### src/rtl/ws_timing_pkg.sv
// Shared WS2812B timing constants, select encodings and timer state encoding.
// The bit serialiser reuses the default interval counts from here.
package ws_timing_pkg;

    localparam int CNT_W_DEF   = 13;
    localparam int RET_CNT_DEF = 6000;
    localparam int T0H_CNT_DEF = 40;
    localparam int T0L_CNT_DEF = 85;
    localparam int T1H_CNT_DEF = 80;
    localparam int T1L_CNT_DEF = 45;

    localparam logic [2:0] SEL_RET = 3'd0;
    localparam logic [2:0] SEL_T0H = 3'd1;
    localparam logic [2:0] SEL_T0L = 3'd2;
    localparam logic [2:0] SEL_T1H = 3'd3;
    localparam logic [2:0] SEL_T1L = 3'd4;

    typedef enum logic {
        ST_IDLE = 1'b0,
        ST_RUN  = 1'b1
    } state_e;

endpackage

### src/rtl/ws_dur_lut.sv
// Combinational interval lookup: sel -> (N-1) load value and legality flag.
// Load values are N-1 truncated to CNT_W bits, so N = 2^CNT_W still fits.
module ws_dur_lut
    import ws_timing_pkg::*;
#(
    parameter int CNT_W   = CNT_W_DEF,
    parameter int RET_CNT = RET_CNT_DEF,
    parameter int T0H_CNT = T0H_CNT_DEF,
    parameter int T0L_CNT = T0L_CNT_DEF,
    parameter int T1H_CNT = T1H_CNT_DEF,
    parameter int T1L_CNT = T1L_CNT_DEF
) (
    input  logic [2:0]       sel,
    output logic [CNT_W-1:0] load,
    output logic             legal
);

    localparam logic [CNT_W-1:0] RET_LD = CNT_W'(RET_CNT - 1);
    localparam logic [CNT_W-1:0] T0H_LD = CNT_W'(T0H_CNT - 1);
    localparam logic [CNT_W-1:0] T0L_LD = CNT_W'(T0L_CNT - 1);
    localparam logic [CNT_W-1:0] T1H_LD = CNT_W'(T1H_CNT - 1);
    localparam logic [CNT_W-1:0] T1L_LD = CNT_W'(T1L_CNT - 1);

    always_comb begin
        load  = '0;
        legal = 1'b1;
        case (sel)
            SEL_RET: load = RET_LD;
            SEL_T0H: load = T0H_LD;
            SEL_T0L: load = T0L_LD;
            SEL_T1H: load = T1H_LD;
            SEL_T1L: load = T1L_LD;
            default: legal = 1'b0;
        endcase
    end

endmodule

### src/rtl/ws_interval_timer.sv
// One-shot / auto-reload down-counter producing every WS2812B protocol interval.
// Reload at expiry happens on the done edge itself, so back-to-back phases abut.
module ws_interval_timer
    import ws_timing_pkg::*;
#(
    parameter int CNT_W   = CNT_W_DEF,
    parameter int RET_CNT = RET_CNT_DEF,
    parameter int T0H_CNT = T0H_CNT_DEF,
    parameter int T0L_CNT = T0L_CNT_DEF,
    parameter int T1H_CNT = T1H_CNT_DEF,
    parameter int T1L_CNT = T1L_CNT_DEF
) (
    input  logic             clk,
    input  logic             reset,
    input  logic             start,
    input  logic [2:0]       sel,
    input  logic             auto_reload,
    input  logic             abort,
    output logic             busy,
    output logic             done,
    output logic             start_err,
    output logic [2:0]       sel_q,
    output logic [CNT_W-1:0] remaining
);

    state_e           state_q, state_d;
    logic [CNT_W-1:0] rem_q, rem_d;
    logic [2:0]       sel_lat_q, sel_lat_d;
    logic             err_q, err_d;

    logic [CNT_W-1:0] new_load, cur_load;
    logic             new_legal, cur_legal_unused;

    // New request and the currently latched interval are looked up in parallel
    // so an auto-reload never waits on the start path.
    ws_dur_lut #(
        .CNT_W(CNT_W), .RET_CNT(RET_CNT), .T0H_CNT(T0H_CNT),
        .T0L_CNT(T0L_CNT), .T1H_CNT(T1H_CNT), .T1L_CNT(T1L_CNT)
    ) u_lut_new (
        .sel   (sel),
        .load  (new_load),
        .legal (new_legal)
    );

    ws_dur_lut #(
        .CNT_W(CNT_W), .RET_CNT(RET_CNT), .T0H_CNT(T0H_CNT),
        .T0L_CNT(T0L_CNT), .T1H_CNT(T1H_CNT), .T1L_CNT(T1L_CNT)
    ) u_lut_cur (
        .sel   (sel_lat_q),
        .load  (cur_load),
        .legal (cur_legal_unused)
    );

    logic expire;
    assign expire = (state_q == ST_RUN) && (rem_q == '0);

    always_comb begin
        state_d   = state_q;
        rem_d     = rem_q;
        sel_lat_d = sel_lat_q;
        err_d     = 1'b0;
        case (state_q)
            ST_IDLE: begin
                if (start && !new_legal) begin
                    err_d = 1'b1;
                end else if (start && !abort) begin
                    state_d   = ST_RUN;
                    sel_lat_d = sel;
                    rem_d     = new_load;
                end
            end
            ST_RUN: begin
                if (abort) begin
                    state_d = ST_IDLE;
                    rem_d   = '0;
                    err_d   = start && (!new_legal || !expire);
                end else if (expire) begin
                    if (start && new_legal) begin
                        sel_lat_d = sel;
                        rem_d     = new_load;
                    end else begin
                        err_d = start;
                        if (auto_reload) begin
                            rem_d = cur_load;
                        end else begin
                            state_d = ST_IDLE;
                        end
                    end
                end else begin
                    // Mid-interval starts never disturb the running count.
                    err_d = start;
                    rem_d = rem_q - CNT_W'(1);
                end
            end
            default: begin
                state_d = ST_IDLE;
                rem_d   = '0;
            end
        endcase
    end

    always_ff @(posedge clk or negedge reset) begin
        if (!reset) begin
            state_q   <= ST_IDLE;
            rem_q     <= '0;
            sel_lat_q <= SEL_RET;
            err_q     <= 1'b0;
        end else begin
            state_q   <= state_d;
            rem_q     <= rem_d;
            sel_lat_q <= sel_lat_d;
            err_q     <= err_d;
        end
    end

    assign busy      = (state_q == ST_RUN);
    assign done      = expire;
    assign start_err = err_q;
    assign sel_q     = sel_lat_q;
    assign remaining = rem_q;

endmodule

### config.mk
export PLATFORM = ihp-sg13g2
export DESIGN_NAME = ws_interval_timer
export DESIGN_NICKNAME = d
export VERILOG_FILES = /design/src/rtl/ws_timing_pkg.sv /design/src/rtl/ws_dur_lut.sv /design/src/rtl/ws_interval_timer.sv
export SDC_FILE = /design/constraint.sdc
export NUM_CORES = 1
export LEC_CHECK = 0
export ABC_AREA = 1
export BUFFER_PORTS_ARGS = -buffer_cell sg13g2_buf_2
export CORE_MARGIN = 18
export CORE_UTILIZATION = 40
export DETAILED_ROUTE_END_ITERATION = 6
export GPL_TIMING_DRIVEN = 0
export HOLD_SLACK_MARGIN = 0.05
export SETUP_SLACK_MARGIN = 0.3
export SYNTH_ARGS = -nofsm -noshare
export SYNTH_HDL_FRONTEND = slang
export SYNTH_SLANG_ARGS = --single-unit
### constraint.sdc
create_clock -name clk -period 2.7 [get_ports clk]
set_input_delay 0.135 -clock clk [delete_from_list [all_inputs] [get_ports clk]]
set_output_delay 0.135 -clock clk [all_outputs]
set_load 0.01 [all_outputs]
# Word-level counts from Yosys, hierarchy flattened
# Index checks and enable logic that the tools add are counted.
# W data, S select, Z words.
[totals]
regBits = 18
inputBits = 8
elab_cells = 63
[classes]
add_sub_neg = 1
eq_ne = 14
mux = 28
bitwise = 1
n_reduce_logical = 15
[op_table]
columns = ["operator", "n"]
rows = [
  ["$pmux W13 S5", 2],
  ["$mux W13", 6],
  ["$pmux W13 S2", 1],
  ["$mux W3", 5],
  ["$logic_not A13 Y1", 1],
  ["$sub A13 B1 Y13 const B", 1],
  ["$eq A3 B2 Y1 const B", 4],
  ["$mux W1", 11],
  ["$eq A3 B1 Y1 const B", 2],
  ["$eq A3 B3 Y1 const B", 2],
  ["$logic_not A3 Y1", 2],
  ["$ne A2 B2 Y1 const B", 3],
  ["$pmux W3 S2", 1],
  ["$logic_and A1 B1 Y1", 5],
  ["$ne A5 B4 Y1 const B", 1],
  ["$reduce_and A5 Y1", 1],
  ["$reduce_or A5 Y1", 1],
  ["$ne A2 B1 Y1 const B", 2],
  ["$pmux W1 S2", 2],
  ["$logic_not A1 Y1", 3],
  ["$reduce_and A3 Y1", 1],
  ["$logic_or A1 B1 Y1", 1],
  ["$not A1 Y1", 1],
]

# Logic depth before layout (Yosys ltp)
# Gate-level depths: netlist of the first run.
[depth]
word_depth = 8
depth_mapped = 10
ltp_nobuf = 10

# By module
# Synthesis of the first run repeated with hierarchy kept, for this count alone.
[hier_totals]
cells_unflattened = 261
hier_area_um2 = 2868.6
[modules_own_cells]
columns = ["mod", "instances", "cells_per_inst", "area_each_um2"]
rows = [
  ["ws_interval_timer", 1, 221, 2534.7],
  ["ws_dur_lut", 2, 20, 166.9],
]

# Worst setup path after synthesis of the first run
# OpenSTA, ideal clock, no wires.
[synth_path]
path_type = "reg-to-reg"
start = "register rem_q[1] (netlist: remaining[1])"
end = "register rem_q[5] (netlist: remaining[5])"
setup_time_ps = 128
t_arrival_ps = 1564
setup_slack_ps = 1008
path_stages_with_launch = 11
n_path_buf = 1
path_cell_list = "dfrbpq_1 > nor2_2 > nand4_1 > nor3_2 > nand4_1 > nor3_2 > nand4_1 > nand2_2 > buf_8 > nand2_2 > o21ai_1"
[synth_via]
elab_chain_len = 5
elab_cells_between_ends = 8
classes_between = "1 x add/sub; 1 x eq/ne; 3 x mux; 3 x reduce/logical"
[synth_lines]
columns = ["item", "line_no", "rtl"]
rows = [
  ["from (decl)", "ws_interval_timer.sv:27", "logic [CNT_W-1:0] rem_q, rem_d;"],
  ["from (signal assigned)", "ws_interval_timer.sv:110", "rem_q <= rem_d;"],
  ["branches (longest 5 deep; another with $sub A13 B1 Y13)", "-", ""],
]
# Several ways; the timed one is not identified.
# A chain may end at the register's enable or synchronous reset.

# Final worst setup path of the first run
[layout_path]
start = "register rem_q[1] (netlist: remaining[1])"
end = "register rem_q[6] (netlist: remaining[6])"
# The elaborated chain is that of the path after synthesis.

==> metrics.txt, run 1 <==
DIE AREA 12,300 um^2; Crit Path Max Fanout 8; Power Density 286 nW/um^2; vias in the first global route 1,263; Reg clk slew, reported paths 0.04 ns; total negative slack 0 ns; Detailed Routing Iterations Pass 1 4; Design Area, Final 2610 um^2; Worst Reg-to-Reg Cells 13; RSZ-0062 raised after global routing false; max-slew violation count 0; CP max-delay cell nand4_1; fin crit share 0.798; commonest non-fill, non-tap cell in the layout nand2_1; CP peak stage delay 0.23 ns; vias per std cell 5.77; Max-cap violations 0; WL/cell 21.7 um; Seq/Total Area, Yosys 0.394; max frequency 464 MHz; endpoint class of the critical path register; cell area after placement 2510 um^2; IO Count 27; die width 111 um; worst hold stages 2; Crit path max-delay family simple AND/OR/NAND/NOR gates; FF-to-FF Start remaining[1]; Post-Syn Nets 185; Detailed Route WL 4700 um; largest net degree at the start of global routing 9; ANT cells 0; Multi-input gate area 1190 um^2; Chip Height 111 um; initial antenna violation count 0; clock tree buffer depth 2; GR Overflow Total 0; Max VDD drop 0.00178 V; worst min path class in -> reg; Yosys reg bits 18; worst slew pin tran 0.260 ns; Seq. cell area 882 um^2; ANT nets after route 0; TritonCTS clock tree done; ratio of cells with drive above 1 in the final layout 0.207; gpl congestion 0.512; clk_skew 0.00369 ns; Ys Warns 1; Placement Rows 19; CP Launch Type register; hpwl dp 3800 um; Total GRT Usage 0.0565; CTS Buf Count 5; Cell Chain, Critical Path nor2_2 > nand4_1 > nor3_2 > nand4_1 > buf_2 > nor3_2 > buf_1 > nand4_1 > nand2_2 > buf_8 > buf_1 > nand2_2 > o21ai_1; DRC Markers 0; first-pass GRT wire length 7710 um; CTS sink cnt 18; Buffers on Ports 26; Syn Std Cell Area 2240 um^2; Setup violations, final 0; Distinct cells, synth 22; R2R Setup Slk 0.55 ns; Avg Synthesized Cell Area 12.7 um^2; Final Hold Viols 0; DRT iter0 DRCs 64; Worst Hold End busy; crit path time final 2.15 ns; buffers plus inverters on the worst setup path 4; max-fanout violation count 0; Reg-to-Reg End remaining[6]; Hold Path Origin abort; tap cells 0; most frequent CP cell nand4_1; clk root buf buf_4; relative slew slack 0.896; worst-skew pair later-pin latency 0.19 ns; CP arrival 2.21 ns; via count 1,253; Initial Utilization 0.419; Nets 225; Synth-to-Final Area Change 16.6%; Crit Path Category reg -> reg; Core ar. 5340 um^2; CTS H-tree depth 2; status complete, no violations; gate count of the mapped netlist 177; Critical Path RT 2.76 ns; post_cts resized 0; most frequent cells in the layout 39 x nand2_1, 28 x inv_1, 27 x buf_2; Leak 175 nW; # fillers 355
-- synth_stat cells --
master,n,area share
a22oi_1,6,0.029
nor2_1,18,0.058
buf_8,1,0.011
nand2b_1,2,0.0081
a221oi_1,2,0.013
a21oi_1,9,0.036
xnor2_1,5,0.032
inv_2,1,0.0032
nand2_2,8,0.039
o21ai_1,18,0.073
xor2_1,1,0.0065
inv_1,26,0.063
nor2b_1,3,0.012
nor2_2,1,0.0049
nand4_1,3,0.015
nand3_1,8,0.032
dfrbpq_1,18,0.39
nor3_2,2,0.015
a21o_1,2,0.011
nand3b_1,1,0.0057
nor3_1,3,0.012
nand2_1,39,0.13
-- registers in the layout, summed over array words and instances (netlist names) --
register	flops
sel_q	3
start_err	1
remaining	13
busy	1
-- cells by family (layout without fill, tap and decap cells) --
group           Yosys count  after routing  share of synthesized area
compound gates           37             37                      0.163
buf+inv                  28             68                     0.0769
simple gates             88             88                      0.328
xor+xnor                  6              6                     0.0389
flops                    18             18                      0.394
-- layer usage --
layer / GRT usage / wire length [um] / part of all wire / vias up
Metal1: - / - / - / 674
Metal2: 0.144 / 2520 / 0.54 / 560
Metal3: 0.0892 / 2110 / 0.45 / 19
Metal4: 0 / 79 / 0.017 / 0
Metal5: 0 / 0 / 0 / -
-- repair_timing --
action / in CTS / in global routing
endpoints found under the setup margin: 0 / 5
setup buffers: 0 / 2
hold endpoints to repair: 0 / 0
hold buffers: 0 / 0
-- final cells by class --
class	instances	share of cell area
timing repair buffer	33	0.110
buffer	1	0.00903
inverter	27	0.0569
sequential	18	0.337
multi-input combinational	131	0.454
clock buffer	5	0.0278
clock inverter	2	0.00417
-- where the power goes --
group          switching (W)  total, W  internal (W)
Clock              0.0000610  0.000131     0.0000701
Sequential         0.0000289  0.000440      0.000411
Combinational       0.000102  0.000177     0.0000751
-- through the flow --
stage	utilization	std cells	setup slack (ns)	power [W]	hold WS (ns)
2_1_floorplan	-	177	1.01	0.000550	0.191
3_3_place_gp	0.463	203	0.740	0.000610	0.277
3_5_place_dp	0.470	208	0.478	0.000619	0.284
4_1_cts	0.486	215	0.460	0.000753	0.0789
5_1_grt	0.489	217	0.359	0.000790	0.0738
6_report	0.489	217	0.547	0.000748	0.0872
-- worst max path at each step --
stage | from | endpoint | cells past startpoint
6_report | remaining[1] | remaining[6] | 13
5_1_grt | remaining[1] | remaining[6] | 13
4_1_cts | remaining[1] | remaining[6] | 12
3_5_place_dp | remaining[1] | remaining[6] | 12
3_3_place_gp | remaining[1] | remaining[11] | 10
2_1_floorplan | remaining[1] | remaining[5] | 10
Power figures use the tool's default switching activity.
==> run 2, diff against run 1 <==
==> constraint.sdc (replaced) <==
create_clock -name clk -period 2 [get_ports clk]
set_input_delay 0.1 -clock clk [delete_from_list [all_inputs] [get_ports clk]]
set_output_delay 0.1 -clock clk [all_outputs]
set_load 0.01 [all_outputs]
==> metrics.txt, run 2 (synthesis gave the netlist of run 1 again) <==
status complete, no violations (unchanged); Detailed Route WL 5160 um (was 4700 um); Detailed Routing Iterations Pass 1 4 (unchanged); commonest non-fill, non-tap cell in the layout nand2_1 (unchanged); max frequency 610 MHz (was 464 MHz); Initial Utilization 0.419 (unchanged); Final Hold Viols 0 (unchanged); Buffers on Ports 26 (unchanged); RSZ-0062 raised after global routing true (was false); max-fanout violation count 0 (unchanged); Max VDD drop 0.00455 V (was 0.00178 V); FF-to-FF Start remaining[1] (unchanged); IO Count 27 (unchanged); Design Area, Final 2920 um^2 (was 2610 um^2); Nets 251 (was 225); TritonCTS clock tree done (unchanged); CTS sink cnt 18 (unchanged); gpl congestion 0.512 (unchanged); max reg flops 13 (unchanged); die width 111 um (unchanged); Power Density 364 nW/um^2 (was 286 nW/um^2); DRT iter0 DRCs 73 (was 64); WL Metal2 2720 um (was 2520 um); first-pass GRT wire length 8110 um (was 7710 um); Leak 162 nW (was 175 nW); total power 0.00106 W (was 0.000748 W); routed wl Metal3 2210 um (was 2110 um); Total GRT Usage 0.0593 (was 0.0565); DRC Markers 0 (unchanged); Crit Path Category reg -> reg (unchanged); DIE AREA 12,300 um^2 (unchanged); Metal4 wire len 230 um (was 79 um); ANT cells 0 (unchanged); Reg-to-Reg End remaining[0] (was remaining[6]); GR Overflow Total 0 (unchanged); Setup violations, final 0 (unchanged); WL/cell 21.2 um (was 21.7 um); pre-CTS WS -0.222 ns (was 0.478 ns); worst min path class in -> async (was in -> reg); CTS Buf Count 5 (unchanged); ratio of cells with drive above 1 in the final layout 0.247 (was 0.207); tap cells 0 (unchanged); most frequent cells in the layout 37 x nand2_1, 28 x buf_2, 26 x buf_1 (was 39 x nand2_1, 28 x inv_1, 27 x buf_2); Reg clk slew, reported paths 0.04 ns (about the same); vias per std cell 5.64 (was 5.77); largest net degree at the start of global routing 9 (unchanged); clk_skew 0.00484 ns (was 0.00369 ns); CP Launch Type register (unchanged); max-slew violation count 0 (unchanged); final hold slack 0.118 ns (was 0.0872 ns); crit path from remaining[1] (unchanged); crit path time final 1.64 ns (was 2.15 ns); CP arrival 1.71 ns (was 2.21 ns); endpoint class of the critical path register (unchanged); clk root buf buf_4 (unchanged); min setup slack post-route 0.361 ns (was 0.547 ns); hpwl dp 3800 um (unchanged); Crit Path Max Fanout 4 (was 8); CTS H-tree depth 2 (unchanged); worst-skew pair later-pin latency 0.19 ns (about the same); Chip Height 111 um (unchanged); initial antenna violation count 0 (unchanged); clock tree buffer depth 2 (unchanged); Worst Reg-to-Reg Cells 14 (was 13); total negative slack 0 ns (unchanged); vias in the first global route 1,314 (was 1,263); cell area after placement 2510 um^2 (unchanged); worst slew pin tran 0.246 ns (was 0.260 ns); ANT nets after route 0 (unchanged); Max-cap violations 0 (unchanged); via count 1,370 (was 1,253); Synth-to-Final Area Change 30.3% (was 16.6%); Critical Path RT 2.07 ns (was 2.76 ns); relative slew slack 0.902 (was 0.896); fin crit share 0.820 (was 0.798); Placement Rows 19 (unchanged); Core ar. 5340 um^2 (unchanged); R2R Setup Slk 0.36 ns (was 0.55 ns)
==> run 2: cell count changes in the layout (fill, tap and decap cells not counted), sizes merged <==
cell         previous run  this run
buf                    39        64
dlygate4sd3             0         1
==> run 2: worst max-delay path: stages (launching register included) <==
cell and delay (ns):
dfrbpq_2 0.19, nor2_2 0.06, nand4_1 0.15, nor3_2 0.11, nand4_1 0.12, buf_2 0.12
nor3_2 0.11, buf_2 0.12, nand4_1 0.14, buf_1 0.11, buf_1 0.06, buf_1 0.07
nand3_1 0.06, nor2_1 0.05, nor2b_1 0.06
==> run 2: metal layers <==
layer	vias to the layer above	GRT usage	share of wire
Metal3	44	0.0898	0.43
Metal5	-	0	0
Metal4	0	0	0.045
Metal2	600	0.156	0.53
Metal1	726	-	-
==> run 2: repair_timing <==
action                     4_1_cts  5_1_grt
hold buffers                     1        0
resized for setup                3       18
hold endpoints to repair         1        0
setup endpoints to repair       19       17
pin swaps                        4        6
setup buffers                   13       14
==> run 2: stage by stage <==
stage / util / instances
floorplan: - / 177
global placement: 0.463 / 203
detailed placement: 0.470 / 208
CTS: 0.509 / 229
global route: 0.546 / 243
finish: 0.546 / 243
==> run 2: how the worst max path moves through the flow <==
stage,end,slack [ns],cells past startpoint
2_1_floorplan,remaining[5],0.31,10
3_3_place_gp,remaining[11],0.04,10
3_5_place_dp,remaining[6],-0.22,12
4_1_cts,remaining[12],0.31,13
5_1_grt,remaining[0],0.24,14
6_report,remaining[0],0.36,14
==> run 2: area by class of cell <==
cell class	count	area (um^2)
Inverter	27	161
Clock inverter	2	10.9
Clock buffer	5	72.6
Sequential cell	18	891
Timing Repair Buffer	59	566
Buffer	1	23.6
Fill cell	338	2420
Multi-Input combinational cell	131	1190
==> run 2: report_power, final <==
group / switching, W / total, W / internal [W]
registers: 0.0000373 / 0.000597 / 0.000559
logic: 0.000154 / 0.000289 / 0.000135
clock network: 0.0000832 / 0.000178 / 0.0000947
total: 0.000275 / 0.00106 / 0.000789
==> run 3, diff against run 2 <==
==> constraint.sdc (replaced) <==
create_clock -name clk -period 1.49 [get_ports clk]
set_input_delay 0.0745 -clock clk [delete_from_list [all_inputs] [get_ports clk]]
set_output_delay 0.0745 -clock clk [all_outputs]
set_load 0.01 [all_outputs]
==> metrics.txt, run 3 (synthesis gave the netlist of run 1 again) <==
final hold slack 0.0918 ns (was 0.118 ns); TritonCTS clock tree done (unchanged); crit path time final 1.59 ns (was 1.64 ns); min setup slack post-route -0.0975 ns (was 0.361 ns); Final Hold Viols 0 (unchanged); Core ar. 5340 um^2 (unchanged); GR Overflow Total 0 (unchanged); Crit Path Max Fanout 8 (was 4); largest net degree at the start of global routing 9 (unchanged); failing checks setup timing; total negative slack -1.32 ns (was 0 ns); DRT iter0 DRCs 108 (was 73); worst slew pin tran 0.256 ns (was 0.246 ns); Max VDD drop 0.00283 V (was 0.00455 V); WL Metal2 2770 um (was 2720 um); most frequent CP cell nand4_1; max-fanout violation count 0 (unchanged); max reg flops 13 (unchanged); status finished, violations left (was complete, no violations); CP max-delay cell dfrbpq_2 (unchanged); Final Non-Filler Cells 243 (unchanged); Placed Instances 208 (unchanged); routed wl Metal3 2200 um (was 2210 um); cell area after placement 2520 um^2 (was 2510 um^2); WL/cell 21.1 um (was 21.2 um); Leak 164 nW (was 162 nW); commonest non-fill, non-tap cell in the layout buf_2 (was nand2_1); fin crit share 1.07 (was 0.820); hpwl dp 3710 um (was 3800 um); clk root buf buf_4 (unchanged); # fillers 309 (was 338); most frequent cells in the layout 32 x buf_2, 30 x nand2_1, 25 x inv_1 (was 37 x nand2_1, 28 x buf_2, 26 x buf_1); die width 111 um (unchanged); ratio of cells with drive above 1 in the final layout 0.300 (was 0.247); via count 1,389 (was 1,370); gpl congestion 0.513 (was 0.512); IO Count 27 (unchanged); CP Launch Type register (unchanged); Cell Chain, Critical Path nor2_2 > nand4_1 > nor3_2 > nand4_1 > buf_2 > nor3_2 > buf_2 > nand4_1 > buf_1 > nand2_2 > buf_8 > buf_16 > nand2_2 > o21ai_1 (was nor2_2 > nand4_1 > nor3_2 > nand4_1 > buf_2 > nor3_2 > buf_2 > nand4_1 > buf_1 > buf_1 > buf_1 > nand3_1 > nor2_1 > nor2b_1); Total GRT Usage 0.0592 (was 0.0593); CP peak stage delay 0.19 ns (about the same); CP arrival 1.65 ns (was 1.71 ns); Critical Path RT 1.55 ns (was 2.07 ns); Buffers on Ports 26 (unchanged); CTS Buf Count 5 (unchanged); ANT cells 0 (unchanged); DRC Markers 0 (unchanged); ANT nets after route 0 (unchanged); vias per std cell 5.72 (was 5.64); initial antenna violation count 0 (unchanged); Metal4 wire len 154 um (was 230 um); Setup violations, final 17 (was 0); worst-skew pair later-pin latency 0.19 ns (about the same); first-pass GRT wire length 7960 um (was 8110 um); Synth-to-Final Area Change 34.0% (was 30.3%); max frequency 630 MHz (was 610 MHz); Reg clk slew, reported paths 0.04 ns (about the same); tap cells 0 (unchanged); worst min path class in -> async (unchanged); max-slew violation count 0 (unchanged); RSZ-0062 raised after global routing true (unchanged); Power Density 483 nW/um^2 (was 364 nW/um^2); Design Area, Final 3000 um^2 (was 2920 um^2); Chip Height 111 um (unchanged); DIE AREA 12,300 um^2 (unchanged); CTS H-tree depth 2 (unchanged); Crit Path Category reg -> reg (unchanged); clock tree buffer depth 2 (unchanged); Detailed Routing Iterations Pass 1 4 (unchanged); Max-cap violations 0 (unchanged); Initial Utilization 0.419 (unchanged); Worst Reg-to-Reg Cells 14 (unchanged); fin util 0.562 (was 0.546); Nets 250 (was 251); vias in the first global route 1,326 (was 1,314); CTS sink cnt 18 (unchanged); clk_skew 0.00486 ns (was 0.00484 ns); Detailed Route WL 5120 um (was 5160 um); relative slew slack 0.898 (was 0.902); endpoint class of the critical path register (unchanged); Placement Rows 19 (unchanged)
-- run 3: changes by cell type in the layout (fill, tap and decap cells not counted) --
cell	before	now
nand2_2	10	17
buf_2	28	32
a21oi_2	0	1
inv_4	2	0
dfrbpq_2	5	4
a21oi_1	9	8
dfrbpq_1	13	14
buf_8	3	5
buf_1	26	20
inv_8	0	2
nand2_1	37	30
-- run 3: area by class of cell --
cell class,count,area [um^2],area share
Buffer,1,23.6,0.00785
Clock buffer,6,79.8,0.0266
Multi-Input combinational cell,131,1220,0.408
Timing Repair Buffer,58,599,0.199
Inverter,27,176,0.0586
Sequential cell,18,889,0.296
Clock inverter,2,10.9,0.00363
-- run 3: metrics by stage --
| stage | total power (W) | worst slack (ns) |
|---|---|---|
| after global placement | 0.00111 | -0.454 |
| final | 0.00145 | -0.0975 |
| after global routing | 0.00153 | -0.229 |
| after CTS | 0.00143 | -0.0966 |
| after floorplan | 0.000999 | -0.178 |
| after detailed placement | 0.00112 | -0.693 |
-- run 3: final timing paths --
kind	startpoint	to	slack [ns]
max reg2reg	remaining[0]	remaining[5]	-0.1
max	remaining[0]	remaining[5]	-0.1
min reg2reg	remaining[9]	remaining[9]	0.30
max in group asynchronous	reset	remaining[4]	1.07
min	reset	remaining[8]	0.09
min in group clk	auto_reload	busy	0.10
-- run 3: worst max-delay path, delay by kind of cell (launching register included) --
family	cells	cell delay, ns
AO/OA/AOI/OAI	1	0.04
flip-flops	1	0.19
buffers and inverters	5	0.49
AND/OR/NAND/NOR	8	0.75
-- run 3: repair_timing --
item                                    CTS  global route
pin swaps                                 6             7
resized for setup                        18            15
endpoints found under the hold margin     1             0
setup buffers                            21             5
hold buffers                              1             0
endpoints found under the setup margin   19            19
-- run 3: per-layer routing --
metal,vias up,global-route usage,part of all wire
Metal1,728,-,-
Metal2,628,0.156,0.54
Metal3,33,0.0895,0.43
Metal4,0,0,0.030
Metal5,-,0,0
-- run 3: report_power, final --
part           total [W]  internal [W]  switching [W]
sequential      0.000800      0.000750      0.0000505
combinational   0.000400      0.000187       0.000213
clock           0.000251      0.000135       0.000116
